### config.mk
export PLATFORM = asap7
export DESIGN_NAME = channel_scan_seq
export DESIGN_NICKNAME = d
export VERILOG_FILES = /design/src/rtl/channel_scan_seq.sv
export SDC_FILE = /design/constraint.sdc
export NUM_CORES = 1
export LEC_CHECK = 0
export ABC_AREA = 1
export ABC_CLOCK_PERIOD_IN_PS = 630
export BUFFER_PORTS_ARGS = -buffer_cell BUFx2_ASAP7_75t_R
export CORE_ASPECT_RATIO = 0.6
export CORE_MARGIN = 1
export CORE_UTILIZATION = 50
export CORNER = WC
export CTS_CLUSTER_SIZE = 25
export DETAILED_ROUTE_END_ITERATION = 12
export PLACE_DENSITY = 0.71
export SYNTH_ARGS = -nofsm -noshare
export SYNTH_HDL_FRONTEND = slang
export SYNTH_SLANG_ARGS = --single-unit
export TNS_END_PERCENT = 30
### constraint.sdc
# times in ps, capacitances in fF
create_clock -name clk -period 630 [get_ports clk]
set_input_delay 126 -clock clk [delete_from_list [all_inputs] [get_ports clk]]
set_output_delay 126 -clock clk [all_outputs]
set_load 3 [all_outputs]
### src/rtl/channel_scan_seq.sv
// Channel scan sequencer: steps 3-bit decoder select through the enabled mask bits, dwell_q+1 cycles each.
// Latency: outputs registered, one edge after the sampled input. Backpressure: none; stop aborts, start is ignored while busy.
module channel_scan_seq #(
    parameter int DWELL_W = 8
) (
    input  logic               clk,
    input  logic               rst_n,
    input  logic               start,
    input  logic               stop,
    input  logic               mode_cont,
    input  logic [7:0]         mask,
    input  logic [DWELL_W-1:0] dwell,
    output logic [2:0]         sel,
    output logic               en,
    output logic               busy,
    output logic               done,
    output logic               wrap
);

    typedef enum logic {
        IDLE   = 1'b0,
        ACTIVE = 1'b1
    } state_t;

    state_t             state_q, state_d;
    logic [2:0]         sel_q, sel_d;
    logic               en_q, en_d;
    logic               busy_q, busy_d;
    logic               done_q, done_d;
    logic               wrap_q, wrap_d;
    logic [DWELL_W-1:0] cnt_q, cnt_d;
    logic [7:0]         mask_q, mask_d;
    logic [DWELL_W-1:0] dwell_q, dwell_d;

    // Lowest set bit; callers only use it when m != 0.
    function automatic logic [2:0] first_ch(input logic [7:0] m);
        logic [2:0] r;
        r = 3'd0;
        for (int i = 7; i >= 0; i--) begin
            if (m[i]) r = 3'(i);
        end
        return r;
    endfunction

    // {found, index} of the lowest set bit strictly above s.
    function automatic logic [3:0] next_ch(input logic [7:0] m, input logic [2:0] s);
        logic [3:0] r;
        r = 4'd0;
        for (int i = 7; i >= 0; i--) begin
            if (m[i] && (i > int'(s))) r = {1'b1, 3'(i)};
        end
        return r;
    endfunction

    logic [3:0] nxt;
    assign nxt = next_ch(mask_q, sel_q);

    always_comb begin
        state_d = state_q;
        sel_d   = sel_q;
        en_d    = en_q;
        busy_d  = busy_q;
        done_d  = 1'b0;
        wrap_d  = 1'b0;
        cnt_d   = cnt_q;
        mask_d  = mask_q;
        dwell_d = dwell_q;
        unique case (state_q)
            IDLE: begin
                if (start && !stop) begin
                    if (mask != 8'd0) begin
                        mask_d  = mask;
                        dwell_d = dwell;
                        sel_d   = first_ch(mask);
                        en_d    = 1'b1;
                        busy_d  = 1'b1;
                        cnt_d   = '0;
                        state_d = ACTIVE;
                    end else begin
                        done_d = 1'b1;
                    end
                end
            end
            ACTIVE: begin
                if (stop) begin
                    en_d    = 1'b0;
                    busy_d  = 1'b0;
                    state_d = IDLE;
                end else if (cnt_q < dwell_q) begin
                    cnt_d = cnt_q + 1'b1;
                end else if (nxt[3]) begin
                    sel_d = nxt[2:0];
                    cnt_d = '0;
                end else if (mode_cont && (mask != 8'd0)) begin
                    // Continuous pass restarts with freshly sampled mask/dwell.
                    mask_d  = mask;
                    dwell_d = dwell;
                    sel_d   = first_ch(mask);
                    cnt_d   = '0;
                    wrap_d  = 1'b1;
                end else begin
                    if (mode_cont) begin
                        mask_d  = mask;
                        dwell_d = dwell;
                    end
                    en_d    = 1'b0;
                    busy_d  = 1'b0;
                    done_d  = 1'b1;
                    state_d = IDLE;
                end
            end
            default: state_d = IDLE;
        endcase
    end

    always_ff @(posedge clk or negedge rst_n) begin
        if (!rst_n) begin
            state_q <= IDLE;
            sel_q   <= 3'd0;
            en_q    <= 1'b0;
            busy_q  <= 1'b0;
            done_q  <= 1'b0;
            wrap_q  <= 1'b0;
            cnt_q   <= '0;
            mask_q  <= 8'd0;
            dwell_q <= '0;
        end else begin
            state_q <= state_d;
            sel_q   <= sel_d;
            en_q    <= en_d;
            busy_q  <= busy_d;
            done_q  <= done_d;
            wrap_q  <= wrap_d;
            cnt_q   <= cnt_d;
            mask_q  <= mask_d;
            dwell_q <= dwell_d;
        end
    end

    assign sel  = sel_q;
    assign en   = en_q;
    assign busy = busy_q;
    assign done = done_q;
    assign wrap = wrap_q;

endmodule

== After elaboration in Yosys (flattened, before gate mapping) ==
Index checks and enable logic that the tools add are counted.

* Input bits: 21
* Logic and storage cells: 114
* Flip-flop bits (word level): 31

* Add/subtract/negate cells: 1
* Equal/unequal tests: 11
* Multiplexer cells: 70
* Reductions and logical operators: 15
* $lt $le $gt $ge: 8
* Bitwise logic cells: 1

{| class="wikitable"
|+ Operator list
! operator !! number
|-
| 8-bit two-way mux || 20
|-
| 8-bit case mux with 2 select lines || 3
|-
| 3-bit two-way mux || 14
|-
| 4-bit two-way mux || 7
|-
| 1-bit two-way mux || 22
|-
| 3-bit > comparator (first input constant) || 4
|-
| 2-bit inequality test (second input constant) || 5
|-
| 5-bit AND reduction || 2
|-
| 1-bit logical AND || 9
|-
| 3-bit inequality test (second input constant) || 3
|-
| 8-bit by 1-bit adder with 8-bit output (second input constant) || 1
|-
| 8-bit less-than comparator || 1
|-
| 8-bit nonzero test || 1
|-
| 2-bit by 3-bit > comparator with 1-bit output (first input constant) || 2
|-
| 1-bit case mux with 2 select lines || 3
|-
| 3-bit case mux with 2 select lines || 1
|-
| 6-bit AND reduction || 1
|-
| 4-bit by 1-bit inequality test with 1-bit output (second input constant) || 1
|-
| 4-bit AND reduction || 1
|-
| 1-bit by 3-bit > comparator with 1-bit output (first input constant) || 1
|-
| 3-bit by 1-bit inequality test with 1-bit output (second input constant) || 1
|-
| 3-bit by 2-bit inequality test with 1-bit output (second input constant) || 1
|-
| 1-bit zero test || 1
|-
| 1-bit inverter || 1
|}

== Depth between registers and ports, before layout ==
Gate-level depths: netlist (run 1).

* Depth after elaboration: 13
* Depth in mapped cells: 11

== Worst setup path after synthesis (run 1) ==
Ideal clock, no wire load.

* Path type: register to register
* Start point: register cnt_q[7]
* End point: register sel_q[0], in the netlist sel[0]
* Data arrival time: 433.0 ps
* Clock period less this slack: 471.5 ps
* Library setup time: 38.4 ps
* Data required time: 591.6 ps
* Stages on the path, launching flop included: 10
* Setup slack: 158.5 ps
* Cells stage by stage: DFFASRHQNx1 -> XNOR2x2 -> NAND2x2 -> OAI21x1 -> INVx1 -> OAI21x1 -> OAI21x1 -> BUFx4f -> OAI21x1 -> OAI21x1

* Cells in the longest elaborated chain, start to end: 3

{| class="wikitable"
|+ RTL lines
! element !! line !! RTL
|-
| start, declared || 31 || <nowiki>logic [DWELL_W-1:0] cnt_q, cnt_d;</nowiki>
|-
| start signal, assigned || 134 || <nowiki>cnt_q <= cnt_d;</nowiki>
|-
| 8-bit less-than comparator || 89 || <nowiki>end else if (cnt_q < dwell_q) begin</nowiki>
|-
| 2-bit inequality test (no line) || n/a ||
|-
| 5-bit AND reduction (no line) || n/a ||
|-
| end signal, assigned || 129 || <nowiki>sel_q <= sel_d;</nowiki>
|-
| end, declared || 26 || <nowiki>logic [2:0] sel_q, sel_d;</nowiki>
|}

Every way passes these cells.
A chain may end at the register's enable or synchronous reset.

== Final worst setup path (run 1) ==
* Start point: register cnt_q[5]
* End point: register sel_q[1], in the netlist sel[1]

Same word-level chain as after synthesis.

==> out/summary.txt, run 1 <==
Min Tclk post-route = 559.6 ps
Max clock buf depth = 2
Die width = 12.82 µm
WP data required = 677 ps
Core ar. = 66.73 µm²
Synth warn = 1
Root Driver = BUFx4
Fmax = 1.787 GHz
Detailed Place HPWL = 483.1 µm
Post-CTS Repair Setup Buffers = 0
Setup Skew = 6.033 ps
Largest family of logic cells by synthesized area = compound AO/OA/AOI/OAI gates
Library cells used by synthesis = 29
Number of CTS-inserted buffers = 5
DP Cell Count = 373
Post-Syn Area = 35.14 µm²
Uppermost routed layer = M5
M3 wire length = 226 µm
Ys flop type = DFFASRHQNx1
Clock Latency Late Sink = 79 ps
CP Buf/Inv Count = 2
Placer Congestion = 0.5286
XOR/XNOR Fraction of Synth Area = 0.05021
CP top delay family = compound AO/OA/AOI/OAI gates
Cell Rows = 23
Lkg Pwr = 358.2 nW
Hold WC Path Type = in2reg
RSZ-0062 raised after global routing = false
Final Net Count = 355
Post-route ant nets = 0
Max-Slew Margin vs Limit = 0.2267
Simple-Gate Fraction of Synth Area = 0.2502
PostCTS Resize Cnt = 0
Count leader, synth = OAI21x1
Worst-path clk slew = 32 ps
Crit. End Element = register
Area leader, netlist = DFFASRHQNx1
Synth Instances = 277
# diodes = 0
CTS tree = built
Vias per cell = 6.197
Fraction of layout cells with a size suffix above 1 = 0.2060
Worst Path Arrival = 607 ps
Yosys reg bits = 30
Initial Util = 0.5265
Setup TNS Final = 0 ps
Die Y = 8.493 µm
Area grow syn2layout = 13.61%
Setup violations, final = 0
FFs w/ async S/R, synth = 1.000
Pin count of the biggest net entering global routing = 31
Worst Setup Path Type = reg2reg
Crit-path max cell delay = 125 ps
Overflow after GRT = 0
Max-Cap Viols = 0
Syn_area_per_cell = 0.1269 µm²
Hold Buf Count CTS = 0
Pwr dens = 5552 mW/mm²
M4 wire length = 71 µm
Most used cell, CP = OAI21x1
Worst setup SP type = register
Largest cells by area after synthesis = DFFASRHQNx1 (32%), OAI21x1 (20%), NAND2x1 (8.2%)
H-tree lvl count = 2
GRT Total Usage = 0.07768
Final WL = 606 µm
Post-synthesis adder-cell area fraction = 0
DR WL/cell = 1.591 µm
Detailed Routing Iterations Pass 1 = 2
Slowest-stage cell, CP = DFFASRHQNx1
Vias = 2361
Final Max Slew Viols = 0
Outcome = completed
Final core utilization = 0.5982
Clk sinks = 30
CP cell instances = INVx1 > NOR2x1 > NOR3x1 > NAND2x1 > OAI21x1 > OAI21x1 > BUFx3 > OAI21x1 > OAI21x1
M2 wire length = 292 µm
I/O Buffers = 27
First DRT Iteration DRCs = 50
Top Ports = 28
IR drop worst, VDD = 4128 µV
Endpoints failing hold = 0
Vias in the first global route = 2201
Yosys top cell area share = 0.3237
Non-filler instance count after layout = 381
DRC Markers = 0
Post-synth top cells = OAI21x1 (60), INVx1 (57), NAND2x1 (33)
Tcrit/Tclk final = 0.8883
Compound-gate portion of the synthesized area = 0.2643
Critical-path maximum fanout = 14
Worst-margin pin slew = 247.5 ps
First-pass GRT wire length = 1053 µm
Full die area = 108.9 µm²
Post-synthesis sequential area ratio = 0.3237
## state kept, by name, indices dropped and copies added, names as in the netlist
register and cells:
busy 1, cnt_q 8, done 1, dwell_q 8, mask_q 7, sel 3, state_q 1, wrap 1
## kinds of logic (layout without fill, tap and decap cells)
| logic type | Yosys count | after routing |
|---|---|---|
| other | 1 | 30 |
| flip-flops | 30 | 30 |
| AND/OR/NAND/NOR | 85 | 85 |
| XOR/XNOR | 11 | 11 |
| AO/OA/AOI/OAI | 79 | 79 |
| buffers and inverters | 71 | 100 |
## layout by cell type (no fill, tap or decap), drive strengths merged
cell       count
TIEHI         30
NOR2          34
OAI21         60
OR4            1
XOR2           6
NAND2         37
NOR3           6
BUF           39
AO21           3
AOI21         11
DFFASRHQN     30
OR2            1
OA21           1
OA22           1
AND4           2
INV           61
OAI22          1
NAND3          2
AOI211         2
XNOR2          5
AND2           2
## worst min-delay path: cells and delay by family
| kind | cells | cell delay, ps |
|---|---|---|
| buffers and inverters | 2 | 36 |
| AO/OA/AOI/OAI | 1 | 13 |
## where the power goes
part | internal (mW) | switching (mW)
Combinational | 0.0410 | 0.0712
Clock | 0.0236 | 0.0158
Sequential | 0.0540 | 0.0156
Total | 0.119 | 0.103
## stage by stage
step / worst slack, ps / area (µm²) / hold slack (ps) / power (mW)
floorplan: 158.5 / 36.41 / 93.72 / 0.1722
CTS: 70.85 / 39.92 / 68.54 / 0.2223
finish: 70.38 / 39.92 / 69.84 / 0.2216
detailed placement: 72.21 / 38.88 / 96.89 / 0.1832
global placement: 77.54 / 38.88 / 96.46 / 0.1822
global route: 41.34 / 39.92 / 66.97 / 0.2316
## routing by layer
layer	GRT usage	up-vias
M1	-	937
M2	0.2165	1283
M3	0.1170	125
M4	0.02742	16
M5	0.02145	0
M6	0	0
M7	0	-
## final cells by class
class | instances | area [µm²]
clock buffer | 8 | 1.035
fill | 373 | 26.81
inverter | 61 | 2.726
multi-input combinational | 175 | 19.84
sequential | 30 | 11.37
tap | 46 | 1.341
tie | 30 | 1.312
timing repair buffer | 31 | 2.289
## worst paths after layout
path                                  startpoint                      to  slack [ps]  depth (start not counted)
max                         cnt_q[5]$_DFFE_PN0P_      sel[1]$_DFFE_PN0P_          70                          9
min                                     dwell[1]  dwell_q[1]$_DFFE_PN0P_          70                          3
max reg2reg                 cnt_q[5]$_DFFE_PN0P_      sel[1]$_DFFE_PN0P_          70                          9
min reg2reg                mask_q[1]$_DFFE_PN0P_   mask_q[1]$_DFFE_PN0P_          96                          3
max in group asynchronous                  rst_n      sel[0]$_DFFE_PN0P_         501                          1
min in group asynchronous                  rst_n  dwell_q[1]$_DFFE_PN0P_          82                          1
Power figures use the tool's default switching activity.
==> inputs of run 2 (changes only) <==
- ABC_AREA: 1 -> 0
==> run 2 against run 1 <==
Effect of this change:
- global-route usage grew 0.87 points
- critical endpoint is now mask_q[7]$_DFFE_PN0P_
- worst hold slack gained 7.8 ps
- combinational power decreased by 12%
- synthesized cell count up 10%
- highest routed layer unchanged
- first-iteration DRC count up 88%
- largest cell class unchanged
==> out/summary.txt, run 2 <==
Outcome = completed
Fill cell count = 415
Setup ws final = 113.7 ps
Clock share of power = 0.182
Setup WS pre-CTS = 96.89 ps
Slowest-stage cell, CP = DFFASRHQNx1
CP Buf/Inv Count = 2
WHS = 77.66 ps
Int Power = 0.1218 mW
IR drop worst, VDD = 3081 µV
Die Y = 8.781 µm
DRC Markers = 0
Post-CTS Repair Setup Buffers = 0
Detailed Place HPWL = 586.4 µm
Worst Setup Path Type = reg2reg
FFs w/ async S/R, synth = 1.000
Max clock buf depth = 2
Post-route ant nets = 0
Tcrit/Tclk final = 0.8196
Largest regs = cnt_q x8, dwell_q x8, mask_q x7
Cell Rows = 24
Root Driver = BUFx4
Area leader, netlist = DFFASRHQNx1
Synth warn = 1
Worst setup SP type = register
Post-Syn Area = 38.32 µm²
Vias in the first global route = 2583
Core ar. = 72.78 µm²
Vias = 2934
Number of CTS-inserted buffers = 5
Detailed Routing Iterations Pass 1 = 4
Fraction of layout cells with a size suffix above 1 = 0.3343
WP data required = 683 ps
Worst-path clk slew = 31 ps
Critical-path maximum fanout = 15
First-pass GRT wire length = 1277 µm
Post-synthesis sequential area ratio = 0.2968
Commonest non-fill, non-tap cell in the layout = INVx1
CP top delay family = compound AO/OA/AOI/OAI gates
Yosys reg bits = 30
Worst-margin pin slew = 248.2 ps
Yosys top cell area share = 0.2968
Fmax = 1.937 GHz
DR WL/cell = 2.078 µm
Hold WC Path Type = in2async
First DRT Iteration DRCs = 94
Crit. End Element = register
Pwr dens = 5101 mW/mm²
Final Net Count = 358
CTS tree = built
Full die area = 116.8 µm²
Largest cells by area after synthesis = DFFASRHQNx1 (30%), AO21x1 (7.5%), OA211x2 (6.1%)
Final core utilization = 0.5561
H-tree lvl count = 2
GRT Total Usage = 0.08638
I/O Buffers = 27
Library cells used by synthesis = 45
Most frequent cells in the layout = INVx1 (34), AO21x1 (33), DFFASRHQNx1 (30), TIEHIx1 (30), BUFx2 (30)
Count leader, synth = INVx1
Die width = 13.30 µm
Final Max Slew Viols = 0
Max-Cap Viols = 0
Placer Congestion = 0.5932
Non-filler instance count after layout = 386
Sw frac = 0.4080
Final WL = 802 µm
Sw power = 0.08423 mW
Initial Util = 0.5264
Setup violations, final = 0
Clk sinks = 30
Overflow after GRT = 0
Hold Buf Count CTS = 0
Vias per cell = 7.601
Max-Slew Margin vs Limit = 0.2244
Top Ports = 28
Reg-to-reg startpoint = cnt_q[0]$_DFFE_PN0P_
Syn_area_per_cell = 0.1256 µm²
Setup TNS Final = 0 ps
Crit-path max cell delay = 118 ps
PostCTS Resize Cnt = 0
# diodes = 0
Pin count of the biggest net entering global routing = 38
Setup Skew = 4.702 ps
CP cell instances = INVx1 > OA222x2 > OA31x2 > OA21x2 > BUFx3 > AO21x1 > OA211x2
Area grow syn2layout = 5.632%
Lkg Pwr = 373.5 nW
Min Tclk post-route = 516.3 ps
Worst Setup SP = cnt_q[0]$_DFFE_PN0P_
Endpoints failing hold = 0
Combinational power share = 0.475
Ys flop type = DFFASRHQNx1
Reg power frac = 0.343
DP Cell Count = 378
Synth Instances = 305
Worst Path Arrival = 569 ps
RSZ-0062 raised after global routing = false
Clock Latency Late Sink = 80 ps
Post-synth top cells = INVx1 (35), AO21x1 (33), DFFASRHQNx1 (30)
==> run 2: changes by cell type in the layout (fill, tap and decap cells not counted), moves of 5 or more <==
cell | previous run | this run
AND3x1 | 0 | 8
INVx1 | 57 | 34
AO22x1 | 0 | 5
OAI21x1 | 60 | 5
NAND2x1 | 33 | 26
OR3x1 | 0 | 18
AO21x1 | 3 | 33
NOR2x1 | 30 | 4
OR2x2 | 1 | 11
OA211x2 | 0 | 20
XNOR2x2 | 5 | 0
XOR2x2 | 6 | 1
OA21x2 | 1 | 19
==> run 2: path summary, 6_finish.rpt <==
kind,to,slack (ps),depth (start not counted)
max,mask_q[7]$_DFFE_PN0P_,114,7
min,mask_q[7]$_DFFE_PN0P_,78,1
max reg2reg,mask_q[7]$_DFFE_PN0P_,114,7
min reg2reg,busy$_DFFE_PN0P_,103,2
max in group asynchronous,sel[1]$_DFFE_PN0P_,497,1
min in group clk,busy$_DFFE_PN0P_,98,3
==> run 2: cell families (layout without fill, tap and decap cells) <==
logic type,after synthesis,count (layout),share of synthesized area
AOI/OAI and AO/OA,112,112,0.3337
and+or+nand+nor,85,85,0.2066
buffers and inverters,74,78,0.1484
DFF,30,30,0.2968
xor gates and xnor gates,3,3,0.01332
other,1,30,0.001142
==> run 2: cell type report <==
class	count	area, µm²	area share
clock buffers	8	0.9623	0.02378
inverters	38	1.720	0.04251
flip-flops and latches	30	11.37	0.2810
repair buffers	32	2.493	0.06160
well taps	48	1.400	0.03458
multi-input cells	200	21.21	0.5241
tie cells	30	1.312	0.03242
==> run 2: power groups by stage <==
| stage | clock [mW] | combinational (mW) | sequential, mW |
|---|---|---|---|
| final | 0.0375 | 0.0981 | 0.0708 |
| after global placement | 0 | 0.0963 | 0.0711 |
| after floorplan | 0 | 0.105 | 0.0638 |
| after global routing | 0.0393 | 0.102 | 0.0715 |
| after CTS | 0.0379 | 0.0974 | 0.0703 |
| after detailed placement | 0 | 0.0971 | 0.0713 |
==> run 2: routing by layer <==
| layer | wire [µm] | global-route usage |
|---|---|---|
| M7 | 0 | 0 |
| M6 | 0 | 0 |
| M5 | 22 | 0.02436 |
| M4 | 91 | 0.02891 |
| M3 | 328 | 0.1369 |
| M2 | 360 | 0.2352 |
==> run 2: worst reg2reg max path: cells and delay by family (launching register included) <==
family          cells  stage delay, ps
compound gates      5             256
buf+inv             2             116
flops               1             118
==> run 2: per-stage QoR <==
step / instance area, µm² / power (mW)
3_3_place_gp: 39.51 / 0.1674
2_1_floorplan: 39.58 / 0.1686
6_report: 40.47 / 0.2064
5_1_grt: 40.47 / 0.2130
4_1_cts: 40.47 / 0.2055
3_5_place_dp: 39.51 / 0.1684
==> inputs of run 3 (changes only) <==
- ABC_AREA: 0 -> 1
- ABC_CLOCK_PERIOD_IN_PS: 630 -> 540
- clock period: 630 -> 540 ps (I/O delays scaled with it)
==> run 3 against run 2 <==
Effect of this change:
- final cell count shrank 0.26%
- wire length shrank 22%
- core utilization grew 4.7 points
- clock skew grew 0.46 ps
- register-to-register slack lost 79 ps
- via count shrank 21%
- largest cell class unchanged
- critical endpoint is now cnt_q[7]$_DFFE_PN0P_
- largest power group unchanged
- highest routed layer unchanged
- global-route usage shrank 0.96 points
- design area shrank 0.54%
- sequential share of layout area grew 0.15 points
- setup slack lost 79 ps
==> out/summary.txt, run 3 (synthesis results as in run 1) <==
Outcome = completed
DR WL/cell = 1.618 µm
Clk sinks = 30
Detailed Routing Iterations Pass 1 = 3
H-tree lvl count = 2
Fmax = 1.979 GHz
Final Net Count = 359
Setup Skew = 5.165 ps
# diodes = 0
Final WL = 623 µm
Cell Rows = 23
Placer Congestion = 0.5390
Worst-path clk slew = 32 ps
DRC Markers = 0
Vias in the first global route = 2123
Worst setup SP type = register
I/O Buffers = 27
Pwr dens = 6432 mW/mm²
Core ar. = 66.73 µm²
Initial Util = 0.5265
WHS = 50.83 ps
Setup violations, final = 0
Worst Setup Path Type = reg2reg
Most frequent cells in the layout = OAI21x1 (60), INVx1 (57), NAND2x1 (33), BUFx2 (33)
WP data required = 589 ps
Setup WS pre-CTS = 28.09 ps
Final Cell Area = 40.26 µm²
Die Y = 8.493 µm
Die width = 12.82 µm
Number of CTS-inserted buffers = 5
RSZ-0062 raised after global routing = false
Hold Buf Count CTS = 0
Final Max Slew Viols = 0
GRT Total Usage = 0.07682
Lkg Pwr = 364.3 nW
Post-CTS Repair Setup Buffers = 0
Full die area = 108.9 µm²
Vias per cell = 6.010
M4 wire length = 61 µm
Tcrit/Tclk final = 0.9360
Top Ports = 28
Worst-margin pin slew = 210.3 ps
Post-route ant nets = 0
Min Tclk post-route = 505.4 ps
Endpoints failing hold = 0
First-pass GRT wire length = 1021 µm
Setup TNS Final = 0 ps
Vias = 2314
Largest regs = cnt_q x8, dwell_q x8, mask_q x7
Hold WC Path Type = in2reg
Crit. End Element = register
Overflow after GRT = 0
CTS tree = built
Fraction of layout cells with a size suffix above 1 = 0.2153
M3 wire length = 260 µm
Commonest non-fill, non-tap cell in the layout = OAI21x1
Root Driver = BUFx4
PostCTS Resize Cnt = 0
Pin count of the biggest net entering global routing = 31
Max-Slew Margin vs Limit = 0.3428
R2r setup slk = 35 ps
Detailed Place HPWL = 500.4 µm
Dpl cell area = 39.26 µm²
IR drop worst, VDD = 4753 µV
Max clock buf depth = 2
M2 wire length = 285 µm
Clock Latency Late Sink = 79 ps
First DRT Iteration DRCs = 24
Worst Path Arrival = 555 ps
Area grow syn2layout = 14.56%
Max-Cap Viols = 0
Setup ws final = 34.58 ps
Critical-path maximum fanout = 8
## run 3: report_power, final
part	internal [mW]	total [mW]	switching, mW
Clock	0.0257	0.0447	0.0190
Combinational	0.0496	0.139	0.0895
Sequential	0.0630	0.0749	0.0118
## run 3: area by class of cell
class / instances / area, µm²
clock inverters: 1 / 0.07290
flip-flops and latches: 30 / 11.37
tie cells: 30 / 1.312
well taps: 46 / 1.341
fillers: 371 / 26.48
clock buffers: 7 / 0.9185
inverters: 61 / 2.726
repair buffers: 35 / 2.668
multi-input cells: 175 / 19.84
## run 3: critical path, stage by stage, from the launching register on
cell and delay, ps:
DFFASRHQNx1 121, INVx1 48, NOR2x1 35, NOR2x1 24, NAND2x1 23, NOR2x1 19
AOI21x1 41, NOR2x1 37, AOI21x1 71, NAND2x1 31, NAND2x1 22
## run 3: metrics by stage
stage,utilization,std cells,power [mW]
floorplan,-,306,0.2008
global placement,0.5884,377,0.2143
detailed placement,0.5884,377,0.2158
CTS,0.6032,385,0.2606
global route,0.6032,385,0.2697
finish,0.6032,385,0.2589
## run 3: final timing paths
check / from / endpoint / depth (start not counted)
min in group asynchronous: rst_n / dwell_q[3]$_DFFE_PN0P_ / 1
min: dwell[0] / dwell_q[0]$_DFFE_PN0P_ / 3
max: cnt_q[5]$_DFFE_PN0P_ / cnt_q[7]$_DFFE_PN0P_ / 10
max in group asynchronous: rst_n / sel[0]$_DFFE_PN0P_ / 1
max reg2reg: cnt_q[5]$_DFFE_PN0P_ / cnt_q[7]$_DFFE_PN0P_ / 10
min reg2reg: dwell_q[0]$_DFFE_PN0P_ / dwell_q[0]$_DFFE_PN0P_ / 3
## run 3: routing by layer
metal / part of all wire / global-route usage
M2: 0.46 / 0.1938
M3: 0.42 / 0.1284
M4: 0.098 / 0.03291
M5: 0.026 / 0.02226
M6: 0 / 0
M7: 0 / 0
